[config.mk]
export PLATFORM = ihp-sg13g2
export DESIGN_NAME = instruction_fetch_unit_flat
export DESIGN_NICKNAME = d
export VERILOG_FILES = /design/src/rtl/rv32i_pkg.sv /design/src/rtl/instruction_fetch_unit_if.sv /design/src/rtl/instruction_fetch_unit_bht.sv /design/src/rtl/instruction_fetch_unit.sv /design/src/flat_wrapper.sv
export SDC_FILE = /design/constraint.sdc
export NUM_CORES = 1
export LEC_CHECK = 0
export ABC_AREA = 1
export ABC_CLOCK_PERIOD_IN_PS = 4900
export BUFFER_PORTS_ARGS = -buffer_cell sg13g2_buf_2
export CORE_ASPECT_RATIO = 1.75
export CORE_MARGIN = 35
export CORE_UTILIZATION = 40
export CTS_CLUSTER_SIZE = 5
export DETAILED_ROUTE_END_ITERATION = 8
export GPL_ROUTABILITY_DRIVEN = 1
export SYNTH_ARGS = -nofsm -noshare
export SYNTH_HDL_FRONTEND = slang
export SYNTH_HIERARCHICAL = 1
export SYNTH_SLANG_ARGS = --single-unit
[constraint.sdc]
create_clock -name clk -period 4.9 [get_ports clk]
set_input_delay 1.225 -clock clk [delete_from_list [all_inputs] [get_ports clk]]
set_output_delay 1.225 -clock clk [all_outputs]
set_load 0.02 [all_outputs]
[src/rtl/rv32i_pkg.sv]
// -----------------------------------------------------------------------------
// rv32i_pkg
// Shared RV32I constants used by the fetch stage:
//   - major opcodes that the fetch-stage predictor recognises (JAL, BRANCH)
//   - 2-bit branch-history counter encodings
// No ports (package).
// -----------------------------------------------------------------------------
package rv32i_pkg;

    localparam logic [6:0] OPCODE_JAL    = 7'b1101111;
    localparam logic [6:0] OPCODE_BRANCH = 7'b1100011;

    // Saturating branch-history counter; MSB set means "predict taken".
    typedef enum logic [1:0] {
        SNT = 2'b00,  // strongly not-taken
        WNT = 2'b01,  // weakly not-taken
        WT  = 2'b10,  // weakly taken
        ST  = 2'b11   // strongly taken
    } bht_ctr_e;

endpackage

[src/rtl/instruction_fetch_unit_if.sv]
// -----------------------------------------------------------------------------
// instruction_fetch_unit_if
// Instruction-memory bus between the fetch unit and the instruction memory.
//   imem_addr  : fetch address (the current PC), driven by the fetch unit
//   imem_rdata : instruction word, combinational read of imem_addr
// Modports:
//   master : fetch unit side (drives address, receives data)
//   slave  : memory side (receives address, drives data)
// -----------------------------------------------------------------------------
interface instruction_fetch_unit_if #(
    parameter int XLEN = 32
);
    logic [XLEN-1:0] imem_addr;
    logic [31:0]     imem_rdata;

    modport master (output imem_addr, input imem_rdata);
    modport slave  (input imem_addr, output imem_rdata);
endinterface

[src/rtl/instruction_fetch_unit_bht.sv]
// -----------------------------------------------------------------------------
// branch_history_table
// Table of 2-bit saturating counters used for conditional-branch prediction.
// One combinational read port (prediction) and one synchronous update port
// (branch resolution). A read and an update to the same entry in one cycle
// returns the pre-update value; the new value is visible the next cycle.
// Ports:
//   clk          : clock, rising edge
//   reset        : asynchronous active-high reset, all counters -> WNT
//   rd_idx_i     : prediction read index
//   rd_ctr_o     : counter value at rd_idx_i
//   upd_valid_i  : a conditional branch resolved this cycle
//   upd_idx_i    : index of the resolved branch
//   upd_taken_i  : actual outcome of the resolved branch
// -----------------------------------------------------------------------------
module branch_history_table
    import rv32i_pkg::*;
#(
    parameter int ENTRIES = 16,
    parameter int IDX_W   = $clog2(ENTRIES)
) (
    input  logic             clk,
    input  logic             reset,
    input  logic [IDX_W-1:0] rd_idx_i,
    output logic [1:0]       rd_ctr_o,
    input  logic             upd_valid_i,
    input  logic [IDX_W-1:0] upd_idx_i,
    input  logic             upd_taken_i
);

    bht_ctr_e ctr_q [ENTRIES];
    bht_ctr_e ctr_d;

    // Saturating step: move one state towards taken or not-taken.
    function automatic bht_ctr_e ctr_next(input bht_ctr_e cur, input logic taken);
        bht_ctr_e nxt;
        case (cur)
            SNT:     nxt = taken ? WNT : SNT;
            WNT:     nxt = taken ? WT  : SNT;
            WT:      nxt = taken ? ST  : WNT;
            default: nxt = taken ? ST  : WT;
        endcase
        return nxt;
    endfunction

    assign ctr_d    = ctr_next(ctr_q[upd_idx_i], upd_taken_i);
    assign rd_ctr_o = ctr_q[rd_idx_i];

    always_ff @(posedge clk or posedge reset) begin
        if (reset) begin
            for (int i = 0; i < ENTRIES; i++) begin
                ctr_q[i] <= WNT;
            end
        end else if (upd_valid_i) begin
            ctr_q[upd_idx_i] <= ctr_d;
        end
    end

endmodule

[src/rtl/instruction_fetch_unit.sv]
// -----------------------------------------------------------------------------
// instruction_fetch_unit
// IF stage: holds the PC, fetches from instruction memory with zero-cycle
// latency, predicts JAL (always taken) and conditional branches (BHT MSB),
// and selects the next PC.
// Ports:
//   clk, reset          : clock / asynchronous active-high reset
//   stall               : hold PC this cycle
//   ex_mispredict       : redirect PC to ex_redirect_pc (word aligned)
//   ex_redirect_pc      : correct next PC from EX
//   ex_branch_valid     : conditional branch resolved in EX (BHT update)
//   ex_branch_pc        : PC of the resolved branch
//   ex_branch_taken     : actual outcome of the resolved branch
//   imem                : instruction-memory bus (master)
//   IF_pc               : current PC
//   IF_pc_plus_4        : PC + 4 (wraps modulo 2^XLEN)
//   IF_instruction      : fetched instruction word
//   IF_branch_estimation: fetched instruction predicted taken
// -----------------------------------------------------------------------------
module instruction_fetch_unit
    import rv32i_pkg::*;
#(
    parameter int              XLEN        = 32,
    parameter int              BHT_ENTRIES = 16,
    parameter logic [XLEN-1:0] RESET_PC    = 32'h0000_0000
) (
    input  logic                clk,
    input  logic                reset,
    input  logic                stall,
    input  logic                ex_mispredict,
    input  logic [XLEN-1:0]     ex_redirect_pc,
    input  logic                ex_branch_valid,
    input  logic [XLEN-1:0]     ex_branch_pc,
    input  logic                ex_branch_taken,
    instruction_fetch_unit_if.master imem,
    output logic [XLEN-1:0]     IF_pc,
    output logic [XLEN-1:0]     IF_pc_plus_4,
    output logic [31:0]         IF_instruction,
    output logic                IF_branch_estimation
);

    localparam int IDX_W = $clog2(BHT_ENTRIES);

    logic [XLEN-1:0] pc_q, pc_d;
    logic [XLEN-1:0] pc_plus_4;
    logic [XLEN-1:0] j_imm, b_imm, target;
    logic [31:0]     instr;
    logic [6:0]      opcode;
    logic [1:0]      bht_ctr;
    logic            predict_taken;

    assign instr     = imem.imem_rdata;
    assign opcode    = instr[6:0];
    assign pc_plus_4 = pc_q + XLEN'(4);

    // Immediates are sign-extended from instr[31] to the full datapath width.
    assign j_imm = {{(XLEN-20){instr[31]}}, instr[19:12], instr[20], instr[30:21], 1'b0};
    assign b_imm = {{(XLEN-12){instr[31]}}, instr[7], instr[30:25], instr[11:8], 1'b0};

    branch_history_table #(
        .ENTRIES (BHT_ENTRIES),
        .IDX_W   (IDX_W)
    ) u_bht (
        .clk         (clk),
        .reset       (reset),
        .rd_idx_i    (pc_q[IDX_W+1:2]),
        .rd_ctr_o    (bht_ctr),
        .upd_valid_i (ex_branch_valid),
        .upd_idx_i   (ex_branch_pc[IDX_W+1:2]),
        .upd_taken_i (ex_branch_taken)
    );

    // Word-offset bits of the redirect/branch addresses play no role here.
    logic unused_bits;
    assign unused_bits = ^{ex_redirect_pc[1:0], ex_branch_pc[XLEN-1:IDX_W+2], ex_branch_pc[1:0]};

    // Predecode: JAL always taken; conditional branch follows the counter MSB.
    // JALR needs a register value, so it is never predicted here.
    always_comb begin
        predict_taken = 1'b0;
        target        = pc_plus_4;
        case (opcode)
            OPCODE_JAL: begin
                predict_taken = 1'b1;
                target        = pc_q + j_imm;
            end
            OPCODE_BRANCH: begin
                predict_taken = bht_ctr[1];
                target        = pc_q + b_imm;
            end
            default: ;
        endcase
    end

    // Next PC priority: EX redirect, then stall, then prediction, then PC+4.
    always_comb begin
        pc_d = pc_plus_4;
        if (ex_mispredict) begin
            pc_d = {ex_redirect_pc[XLEN-1:2], 2'b00};
        end else if (stall) begin
            pc_d = pc_q;
        end else if (predict_taken) begin
            pc_d = target;
        end
    end

    always_ff @(posedge clk or posedge reset) begin
        if (reset) begin
            pc_q <= RESET_PC;
        end else begin
            pc_q <= pc_d;
        end
    end

    assign imem.imem_addr       = pc_q;
    assign IF_pc                = pc_q;
    assign IF_pc_plus_4         = pc_plus_4;
    assign IF_instruction       = instr;
    assign IF_branch_estimation = predict_taken;

endmodule

[src/flat_wrapper.sv]
// flat-port wrapper written by rule: the top's interface ports become plain ports
module instruction_fetch_unit_flat import rv32i_pkg::*;
#(
    parameter int              XLEN        = 32,
    parameter int              BHT_ENTRIES = 16,
    parameter logic [XLEN-1:0] RESET_PC    = 32'h0000_0000
)
  (clk, reset, stall, ex_mispredict, ex_redirect_pc, ex_branch_valid, ex_branch_pc, ex_branch_taken, IF_pc, IF_pc_plus_4, IF_instruction, IF_branch_estimation, imem_imem_addr, imem_imem_rdata);
  instruction_fetch_unit_if #(.XLEN(XLEN)) imem_i ();
  input  logic clk;
  input  logic reset;
  input  logic stall;
  input  logic ex_mispredict;
  input  logic [XLEN-1:0] ex_redirect_pc;
  input  logic ex_branch_valid;
  input  logic [XLEN-1:0] ex_branch_pc;
  input  logic ex_branch_taken;
  output logic [XLEN-1:0] IF_pc;
  output logic [XLEN-1:0] IF_pc_plus_4;
  output logic [31:0] IF_instruction;
  output logic IF_branch_estimation;
  output wire logic [$bits(imem_i.imem_addr)-1:0] imem_imem_addr;
  input wire logic [$bits(imem_i.imem_rdata)-1:0] imem_imem_rdata;
  assign imem_imem_addr = imem_i.imem_addr;
  assign imem_i.imem_rdata = imem_imem_rdata;
  instruction_fetch_unit #(.XLEN(XLEN), .BHT_ENTRIES(BHT_ENTRIES), .RESET_PC(RESET_PC)) u_core (.clk(clk), .reset(reset), .stall(stall), .ex_mispredict(ex_mispredict), .ex_redirect_pc(ex_redirect_pc), .ex_branch_valid(ex_branch_valid), .ex_branch_pc(ex_branch_pc), .ex_branch_taken(ex_branch_taken), .imem(imem_i), .IF_pc(IF_pc), .IF_pc_plus_4(IF_pc_plus_4), .IF_instruction(IF_instruction), .IF_branch_estimation(IF_branch_estimation));
endmodule
==> flow_metrics.tcl, run 1 <==
set metrics [dict create \
    run_status "finished with violations" \
    failing_checks "max-fanout violations" \
    clock_skews_ns 0.0133 \
    dp_hpwl_um 28300 \
    max_freq_mhz 221 \
    most_common_library_cell_in_the_layout_ignoring_fill_and_taps "nand2_1" \
    cts_max_path_buffers 2 \
    postCtsSetupRepairBufs 0 \
    final_antenna_net_count 0 \
    non_filler_cells_in_the_finished_layout 1122 \
    clock_latency_on_the_worst_skew_pair_ns 0.30 \
    per_cell_routed_wire_length_um 29.5 \
    cp.buffers_inverters 3 \
    n_fill_cell 1717 \
    cp_arrival_ns 3.30 \
    avgSynthCellArea_um2 11.3 \
    worstMarginPinSlew_ns 0.316 \
    mostFrequentLayoutCells "nand2_1, buf_2, inv_1, nand3_1, nor2_1" \
    post_route_hold_slack_ns 0.295 \
    post-route-drc-count 0 \
    die_height_um 288 \
    clk_transition_reported_paths_ns 0.03 \
    critPathSlowestCell "nor4_1" \
    cp_cell_sequence "nand2_2 > inv_2 > nand2_2 > nor2_2 > nand2_2 > nor2_2 > nand2_2 > nor2_2 > nand2_2 > nor2_2 > nand2_2 > nor2_2 > nand2_1 > nor2_1 > nand4_1 > nor4_2 > nand4_1 > nor4_1 > nand4_1 > xnor2_1 > inv_1 > buf_2" \
    fanout_violations 1 \
    horizontal_die_dimension_um 194 \
    synthesis.yosys.warnings 5 \
    number_of_setup_violations_in_the_final_report 0 \
    grt_setup_unrepaired "false" \
    crit_required_ns 3.67 \
    port_buffers 197 \
    drv.max_cap_violation_count 0 \
    drt-vias-per-instance 5.91 \
    cts_resized 0 \
    finalPower_mw 2.13 \
    drive_above_1_share 0.241 \
    irDropWorstVdd_mv 5.48 \
    critical-path-top-delay-family "simple AND/OR/NAND/NOR gates" \
    netlist_instances 960 \
    critical_path.max_fanout 7 \
    tns_ns 0 \
    initial_core_util 0.412 \
    num_antenna_cells 0 \
    first_iter_violations 436 \
    max_slew_headroom_at_the_worst_pin 0.874 \
    first_pass_iters 5 \
    detailroute.via_count 6633 \
    tritoncts "done" \
    number_of_global_route_vias_before_repair 5960 \
    timing.final.crit_period_ns 4.52 \
    cts_made_buffers 17 \
    hold_buffers 0 \
    clock_sink_count 63 \
    floorplan.die_area_um2 55900 \
    final_hold_viol_count 0 \
    worst_path_largest_cell_delay_ns 0.30 \
    timing.critical_path.to_type "primary output" \
    power.density_nw_per_um2 166 \
    h_tree_depth 4 \
    finalWeightedCongestion 0.580 \
    p_leak_nw 894 \
    grt_start_max_net_pins 17 \
    core_um2 26300 \
    grt_usage 0.0771 \
    flow.area_growth_from_synthesis_pct 18.3 \
    dpl.cell_count 1104 \
    path_common_cell "nand2_2" \
    synth_area_um2 10800 \
    tap_cells 0 \
    grt_overflow_total 0 \
    final_max_slew_viol_count 0 \
    clk_root_buffer_cell "buf_8" \
    antenna_found_initial 0 \
    worst_setup_path_start_kind "flop" \
    worstSetupPathType "reg2out" \
    fp-row-count 56 \
    hp-class "reg2reg" \
    finalWirelength_um 33100 \
    finish.net_count 1225 \
    grt_first_pass_wirelength_um 46900 \
    io_pins 231 \
    tcrit_tclk_final 0.923 \
]
==> final cells by class <==
| cell class | instances | area, um^2 | share of cell area |
|---|---|---|---|
| clock buffer | 17 | 749 | 0.0584 |
| clock inverter | 1 | 5.44 | 0.000425 |
| inverter | 119 | 666 | 0.0519 |
| multi-input combinational | 677 | 6180 | 0.482 |
| sequential | 63 | 3090 | 0.241 |
| tie | 3 | 21.8 | 0.00170 |
| timing repair buffer | 242 | 2110 | 0.165 |
==> through the flow <==
stage	instance area [um^2]	utilization	setup WS [ns]
finish	12800	0.487	0.376
global route	12800	0.487	0.0551
CTS	12800	0.487	0.342
detailed placement	12100	0.459	0.663
global placement	12100	0.459	0.745
floorplan	10900	-	1.35
==> flip-flops by register name, summed over array words and instances (netlist names) <==
signal              cells
u_core/IF_pc           31
u_core/u_bht/ctr_q     32
==> worst min-delay path, stage by stage, from the launching register on <==
cell and delay, ns:
dfrbpq_1 0.17, nand2_1 0.04, nand2_1 0.05
==> final timing paths <==
kind                                        startpoint                     end  slack, ns  cells past startpoint
worst max register to register         u_core/IF_pc[3]        u_core/IF_pc[30]       1.72                     24
min in group asynchronous                        reset         u_core/IF_pc[6]       1.18                      2
max in group asynchronous                        reset        u_core/IF_pc[24]       3.09                      4
worst min register to register  u_core/u_bht/ctr_q[10]  u_core/u_bht/ctr_q[10]       0.29                      2
worst min-delay path            u_core/u_bht/ctr_q[10]  u_core/u_bht/ctr_q[10]       0.29                      2
worst max-delay path                   u_core/IF_pc[3]        IF_pc_plus_4[31]       0.38                     22
==> per-layer routing <==
metal,routed length (um),share of wire,up-vias,track usage
Metal4,1890,0.057,4,0.00118
Metal2,17900,0.54,3006,0.213
Metal1,-,-,3367,-
Metal3,13200,0.40,256,0.107
Metal5,29,0.00088,-,0
==> power by group <==
| part | switching, mW | internal, mW |
|---|---|---|
| registers | 0.0639 | 0.808 |
| clock network | 0.204 | 0.488 |
| logic | 0.355 | 0.210 |
Power figures use the tool's default switching activity.
==> run 2, diff against run 1 <==
CTS_BUF_LIST = sg13g2_buf_8   (was unset)
==> run 2 against run 1 <==
Effect of this change:
- the flow still finishes with violations (max-fanout violations)
- critical path depth did not move
- non-clock buffer count did not move
- fmax rose by 1.8%
- clock power fell by 40%
- via count rose by 0.14%
- first-iteration DRC count fell by 1.6%
- sequential share of layout area rose by 0.67 points
- cell count did not move
- register-to-register slack improved by 0.03 ns
- core utilization fell by 1.3 points
- critical path type unchanged
- critical endpoint unchanged
==> flow_metrics.tcl, run 2 (synthesis results as in run 1) <==
set metrics [dict create \
    run_status "finished with violations" \
    failing_checks "max-fanout violations" \
    worstMarginPinSlew_ns 0.316 \
    max_slew_headroom_at_the_worst_pin 0.874 \
    fanout_violations 1 \
    tcrit_tclk_final 0.907 \
    fp-row-count 56 \
    comb_power_share 0.304 \
    number_of_global_route_vias_before_repair 5939 \
    per_cell_routed_wire_length_um 29.4 \
    final_hold_viol_count 0 \
    worstSetupPathType "reg2out" \
    h_tree_depth 4 \
    clk_transition_reported_paths_ns 0.03 \
    drt-vias-per-instance 5.92 \
    antenna_found_initial 0 \
    final-seq-area_um2 3090 \
    grt_first_pass_wirelength_um 46900 \
    cts_max_path_buffers 2 \
    timing.final.crit_period_ns 4.44 \
    detailroute.via_count 6642 \
    p_leak_nw 903 \
    port_buffers 197 \
    reg2reg_slack_ns 1.75 \
    io_pins 231 \
    tns_ns 0 \
    num_antenna_cells 0 \
    cp_arrival_ns 3.22 \
    postCtsSetupRepairBufs 0 \
    finalWirelength_um 33000 \
    timing.critical_path.to_type "primary output" \
    finish.net_count 1225 \
    tap_cells 0 \
    tritoncts "done" \
    horizontal_die_dimension_um 194 \
    cp_cell_sequence "nand2_2 > inv_2 > nand2_2 > nor2_2 > nand2_2 > nor2_2 > nand2_2 > nor2_2 > nand2_2 > nor2_2 > nand2_2 > nor2_2 > nand2_1 > nor2_1 > nand4_1 > nor4_2 > nand4_1 > nor4_1 > nand4_1 > xnor2_1 > inv_1 > buf_2" \
    cp.buffers_inverters 3 \
    largest_register_ff_count 32 \
    flow.area_growth_from_synthesis_pct 15.1 \
    worst_setup_path_start_kind "flop" \
    multi_input_comb_area_um2 6180 \
    number_of_setup_violations_in_the_final_report 0 \
    dp_hpwl_um 28300 \
    cts_made_buffers 17 \
    grt_overflow_total 0 \
    top_register "u_core/u_bht/ctr_q" \
    finalWeightedCongestion 0.580 \
    hold_buffers 0 \
    n_fill_cell 1749 \
    initial_core_util 0.412 \
    final_design_area_no_fill_um2 12500 \
    critical_path.max_fanout 7 \
    max_freq_mhz 225 \
    clk_root_buffer_cell "buf_8" \
    grt_setup_unrepaired "false" \
    post_dp_cell_area_um2 12100 \
    clock_latency_on_the_worst_skew_pair_ns 0.23 \
    cts_resized 0 \
    final_antenna_net_count 0 \
    power_switching_mw 0.580 \
    mostFrequentLayoutCells "nand2_1, buf_2, inv_1, nand3_1, nor2_1" \
    core_um2 26300 \
    worst_path_largest_cell_delay_ns 0.30 \
    power.density_nw_per_um2 148 \
    power.switching_fraction 0.313 \
    most_common_library_cell_in_the_layout_ignoring_fill_and_taps "nand2_1" \
    critical-path-top-delay-family "simple AND/OR/NAND/NOR gates" \
    first_pass_iters 5 \
    die_height_um 288 \
    first_iter_violations 429 \
    cell_internal_pwr_mw 1.27 \
    clockPowerShare 0.225 \
    drive_above_1_share 0.241 \
    floorplan.die_area_um2 55900 \
    drv.max_cap_violation_count 0 \
    clock_sink_count 63 \
    irDropWorstVdd_mv 2.33 \
    hp-class "reg2reg" \
    post-route-drc-count 0 \
    clock_skews_ns 0.0117 \
    critPathSlowestCell "nor4_1" \
    sequential_share_of_power 0.470 \
    final_max_slew_viol_count 0 \
    grt_usage 0.0770 \
    crit_required_ns 3.67 \
    grt_start_max_net_pins 17 \
    path_common_cell "nand2_2" \
]
-- run 2: power groups by stage --
stage                     Combinational [mW]  Clock [mW]  Sequential [mW]
after detailed placement               0.568           0            0.879
after global routing                   0.625       0.451            0.883
after CTS                              0.570       0.425            0.874
after floorplan                        0.379           0            0.872
after global placement                 0.563           0            0.879
final                                  0.564       0.417            0.871
-- run 2: layout make-up --
type,instances,area share
multi-input cells,677,0.495
tie cells,3,0.00175
repair buffers,242,0.169
clock buffers,17,0.0321
inverters,119,0.0534
clock inverters,1,0.000436
flip-flops and latches,63,0.247
-- run 2: path summary, 6_finish.rpt --
path / startpoint / to / cells after the start
max in group asynchronous: reset / u_core/IF_pc[19] / 4
hold reg to reg: u_core/u_bht/ctr_q[4] / u_core/u_bht/ctr_q[4] / 2
setup / recovery: u_core/IF_pc[3] / IF_pc_plus_4[31] / 22
min in group asynchronous: reset / u_core/IF_pc[6] / 2
hold / removal: u_core/u_bht/ctr_q[4] / u_core/u_bht/ctr_q[4] / 2
setup reg to reg: u_core/IF_pc[3] / u_core/IF_pc[31] / 23
-- run 2: worst min-delay path, cell delays in order (launching register included) --
cell and delay (ns):
dfrbpq_1 0.17, nand2_1 0.04, nand2_1 0.05
-- run 2: layer usage --
metal / global-route usage / vias up / routed length [um]
Metal1: - / 3364 / -
Metal2: 0.214 / 3016 / 18100
Metal3: 0.107 / 262 / 13200
Metal4: 0 / 0 / 1710
Metal5: 0 / - / 0
-- run 2: metrics by stage --
stage / hold WS (ns) / setup WS, ns / std cells / util / total power [mW]
6_report: 0.294 / 0.458 / 1122 / 0.474 / 1.85
5_1_grt: 0.311 / 0.144 / 1122 / 0.474 / 1.96
4_1_cts: 0.299 / 0.400 / 1122 / 0.474 / 1.87
3_5_place_dp: 0.286 / 0.663 / 1104 / 0.459 / 1.45
3_3_place_gp: 0.287 / 0.745 / 1104 / 0.459 / 1.44
2_1_floorplan: 0.271 / 1.35 / 962 / - / 1.25
==> run 3, diff against run 2 <==
ABC_AREA = 0   (was 1)
ABC_CLOCK_PERIOD_IN_PS = 4650   (was 4900)
clock period = 4.65 ns   (was 4.9 ns; I/O delays follow)
==> run 3 against run 2 <==
Effect of this change:
- the flow still finishes with violations (max-fanout violations)
- clock power grew 5%
- setup slack better by 0.49 ns
- area after synthesis rose by 11%
- critical endpoint is now u_core/IF_pc[31]
- largest cell class unchanged
- highest routed layer unchanged
==> flow_metrics.tcl, run 3 <==
set metrics [dict create \
    run_status "finished with violations" \
    failing_checks "max-fanout violations" \
    grt_first_pass_wirelength_um 51400 \
    hold_buffers 0 \
    dp_hpwl_um 30800 \
    h_tree_depth 4 \
    tns_ns 0 \
    cp_cell_sequence "buf_2 > and2_1 > and4_1 > nand3_1 > a221oi_1 > nor4_2 > a221oi_1 > a21o_2 > buf_2 > nand3_1 > a221oi_1 > mux2_1 > nor2b_2" \
    critPathSlowestCell "a221oi_1" \
    crit_required_ns 4.77 \
    port_buffers 197 \
    final_antenna_net_count 0 \
    synth_area_um2 12000 \
    drive_above_1_share 0.217 \
    max_slew_headroom_at_the_worst_pin 0.798 \
    fp-row-count 59 \
    worstMarginPinSlew_ns 0.506 \
    n_fill_cell 1854 \
    clock_skews_ns 0.00962 \
    tritoncts "done" \
    most_common_library_cell_in_the_layout_ignoring_fill_and_taps "buf_2" \
    finalWeightedCongestion 0.555 \
    clock_latency_on_the_worst_skew_pair_ns 0.23 \
    clk_transition_reported_paths_ns 0.03 \
    r2r-start "u_core/IF_pc[3]" \
    worstSetupPathType "in2reg" \
    cts_resized 0 \
    clk_root_buffer_cell "buf_8" \
    initial_core_util 0.412 \
    post-route-drc-count 0 \
    number_of_setup_violations_in_the_final_report 0 \
    highest-signal-layer "Metal4" \
    finalWirelength_um 36700 \
    avgSynthCellArea_um2 13.3 \
    grt_start_max_net_pins 17 \
    first_iter_violations 540 \
    worst_case_setup_margin_in_the_final_layout_ns 0.949 \
    grt_usage 0.0786 \
    clock_sink_count 63 \
    hp-class "reg2reg" \
    wl_metal3_um 14800 \
    detailroute.via_count 6976 \
    drt-vias-per-instance 6.64 \
    io_pins 231 \
    grt_overflow_total 0 \
    die_height_um 299 \
    path_common_cell "a221oi_1" \
    synthesis.yosys.warnings 5 \
    final_hold_viol_count 0 \
    worst_setup_path_start_kind "input pin" \
    top_register "u_core/u_bht/ctr_q" \
    horizontal_die_dimension_um 201 \
    timing.hold.worst.start "u_core/IF_pc[30]" \
    metal2_length_um 20000 \
    irDropWorstVdd_mv 6.82 \
    number_of_global_route_vias_before_repair 6526 \
    final_max_slew_viol_count 0 \
    final_core_utilization 0.463 \
    critical_path.max_fanout 8 \
    netlist_instances 904 \
    antenna_found_initial 0 \
    metal4RoutedLength_um 1880 \
    mostFrequentLayoutCells "buf_2, nand2_1, buf_1, nor2_1" \
    cts_made_buffers 17 \
    cp_arrival_ns 3.82 \
    p_leak_nw 1030 \
    multi_input_comb_area_um2 7450 \
    final-seq-area_um2 3090 \
    grt_setup_unrepaired "false" \
    critPathLaunch "imem_imem_rdata[1]" \
    tap_cells 0 \
    cts_max_path_buffers 2 \
    postCtsSetupRepairBufs 0 \
    power.density_nw_per_um2 169 \
    max_freq_mhz 270 \
    timing.final.crit_period_ns 3.70 \
    first_pass_iters 4 \
    place_worst_setup_slack_ns 0.736 \
    post_route_hold_slack_ns 0.315 \
    largest_register_ff_count 32 \
    cp.buffers_inverters 2 \
    flow.area_growth_from_synthesis_pct 12.6 \
    drv.max_cap_violation_count 0 \
    tcrit_tclk_final 0.796 \
    critical-path-top-delay-family "compound AO/OA/AOI/OAI gates" \
    fanout_violations 1 \
    worst_path_largest_cell_delay_ns 0.38 \
    finish.net_count 1154 \
    core_um2 29100 \
    timing.critical_path.to_type "flop" \
    per_cell_routed_wire_length_um 34.9 \
    num_antenna_cells 0 \
    floorplan.die_area_um2 60000 \
]
[run 3: final timing paths]
path / to / slack, ns / cells after the start
worst min-delay path: u_core/IF_pc[30] / 0.32 / 2
worst min register to register: u_core/IF_pc[30] / 0.32 / 2
worst max register to register: u_core/IF_pc[31] / 1.93 / 12
worst max-delay path: u_core/IF_pc[31] / 0.95 / 13
min in group asynchronous: u_core/IF_pc[2] / 1.20 / 2
max in group asynchronous: u_core/u_bht/ctr_q[8] / 2.61 / 5
[run 3: per-layer routing]
layer / track usage / up-vias
Metal5: 0 / -
Metal4: 0.00217 / 0
Metal3: 0.110 / 285
Metal2: 0.212 / 3285
Metal1: - / 3406
[run 3: where the power goes]
part	switching (mW)	internal [mW]	total, mW
sequential	0.104	0.949	1.05
combinational	0.435	0.352	0.788
clock	0.169	0.266	0.436
[run 3: stage by stage]
step	power [mW]	area [um^2]	instances
global placement	1.83	13100	1033
floorplan	1.61	12000	906
global route	2.39	13500	1051
detailed placement	1.84	13100	1033
finish	2.28	13500	1051
CTS	2.29	13500	1051
[run 3: cell type report]
| type | instances | share of cell area |
|---|---|---|
| clock buffers | 17 | 0.0297 |
| clock inverters | 1 | 0.000403 |
| inverters | 34 | 0.0137 |
| multi-input cells | 660 | 0.552 |
| flip-flops and latches | 63 | 0.229 |
| tie cells | 3 | 0.00161 |
| repair buffers | 273 | 0.173 |
[run 3: tightest hold or removal path: stages, from the launching register on]
cell,delay (ns)
dfrbpq_1,0.19
nand3_1,0.05
o21ai_1,0.04
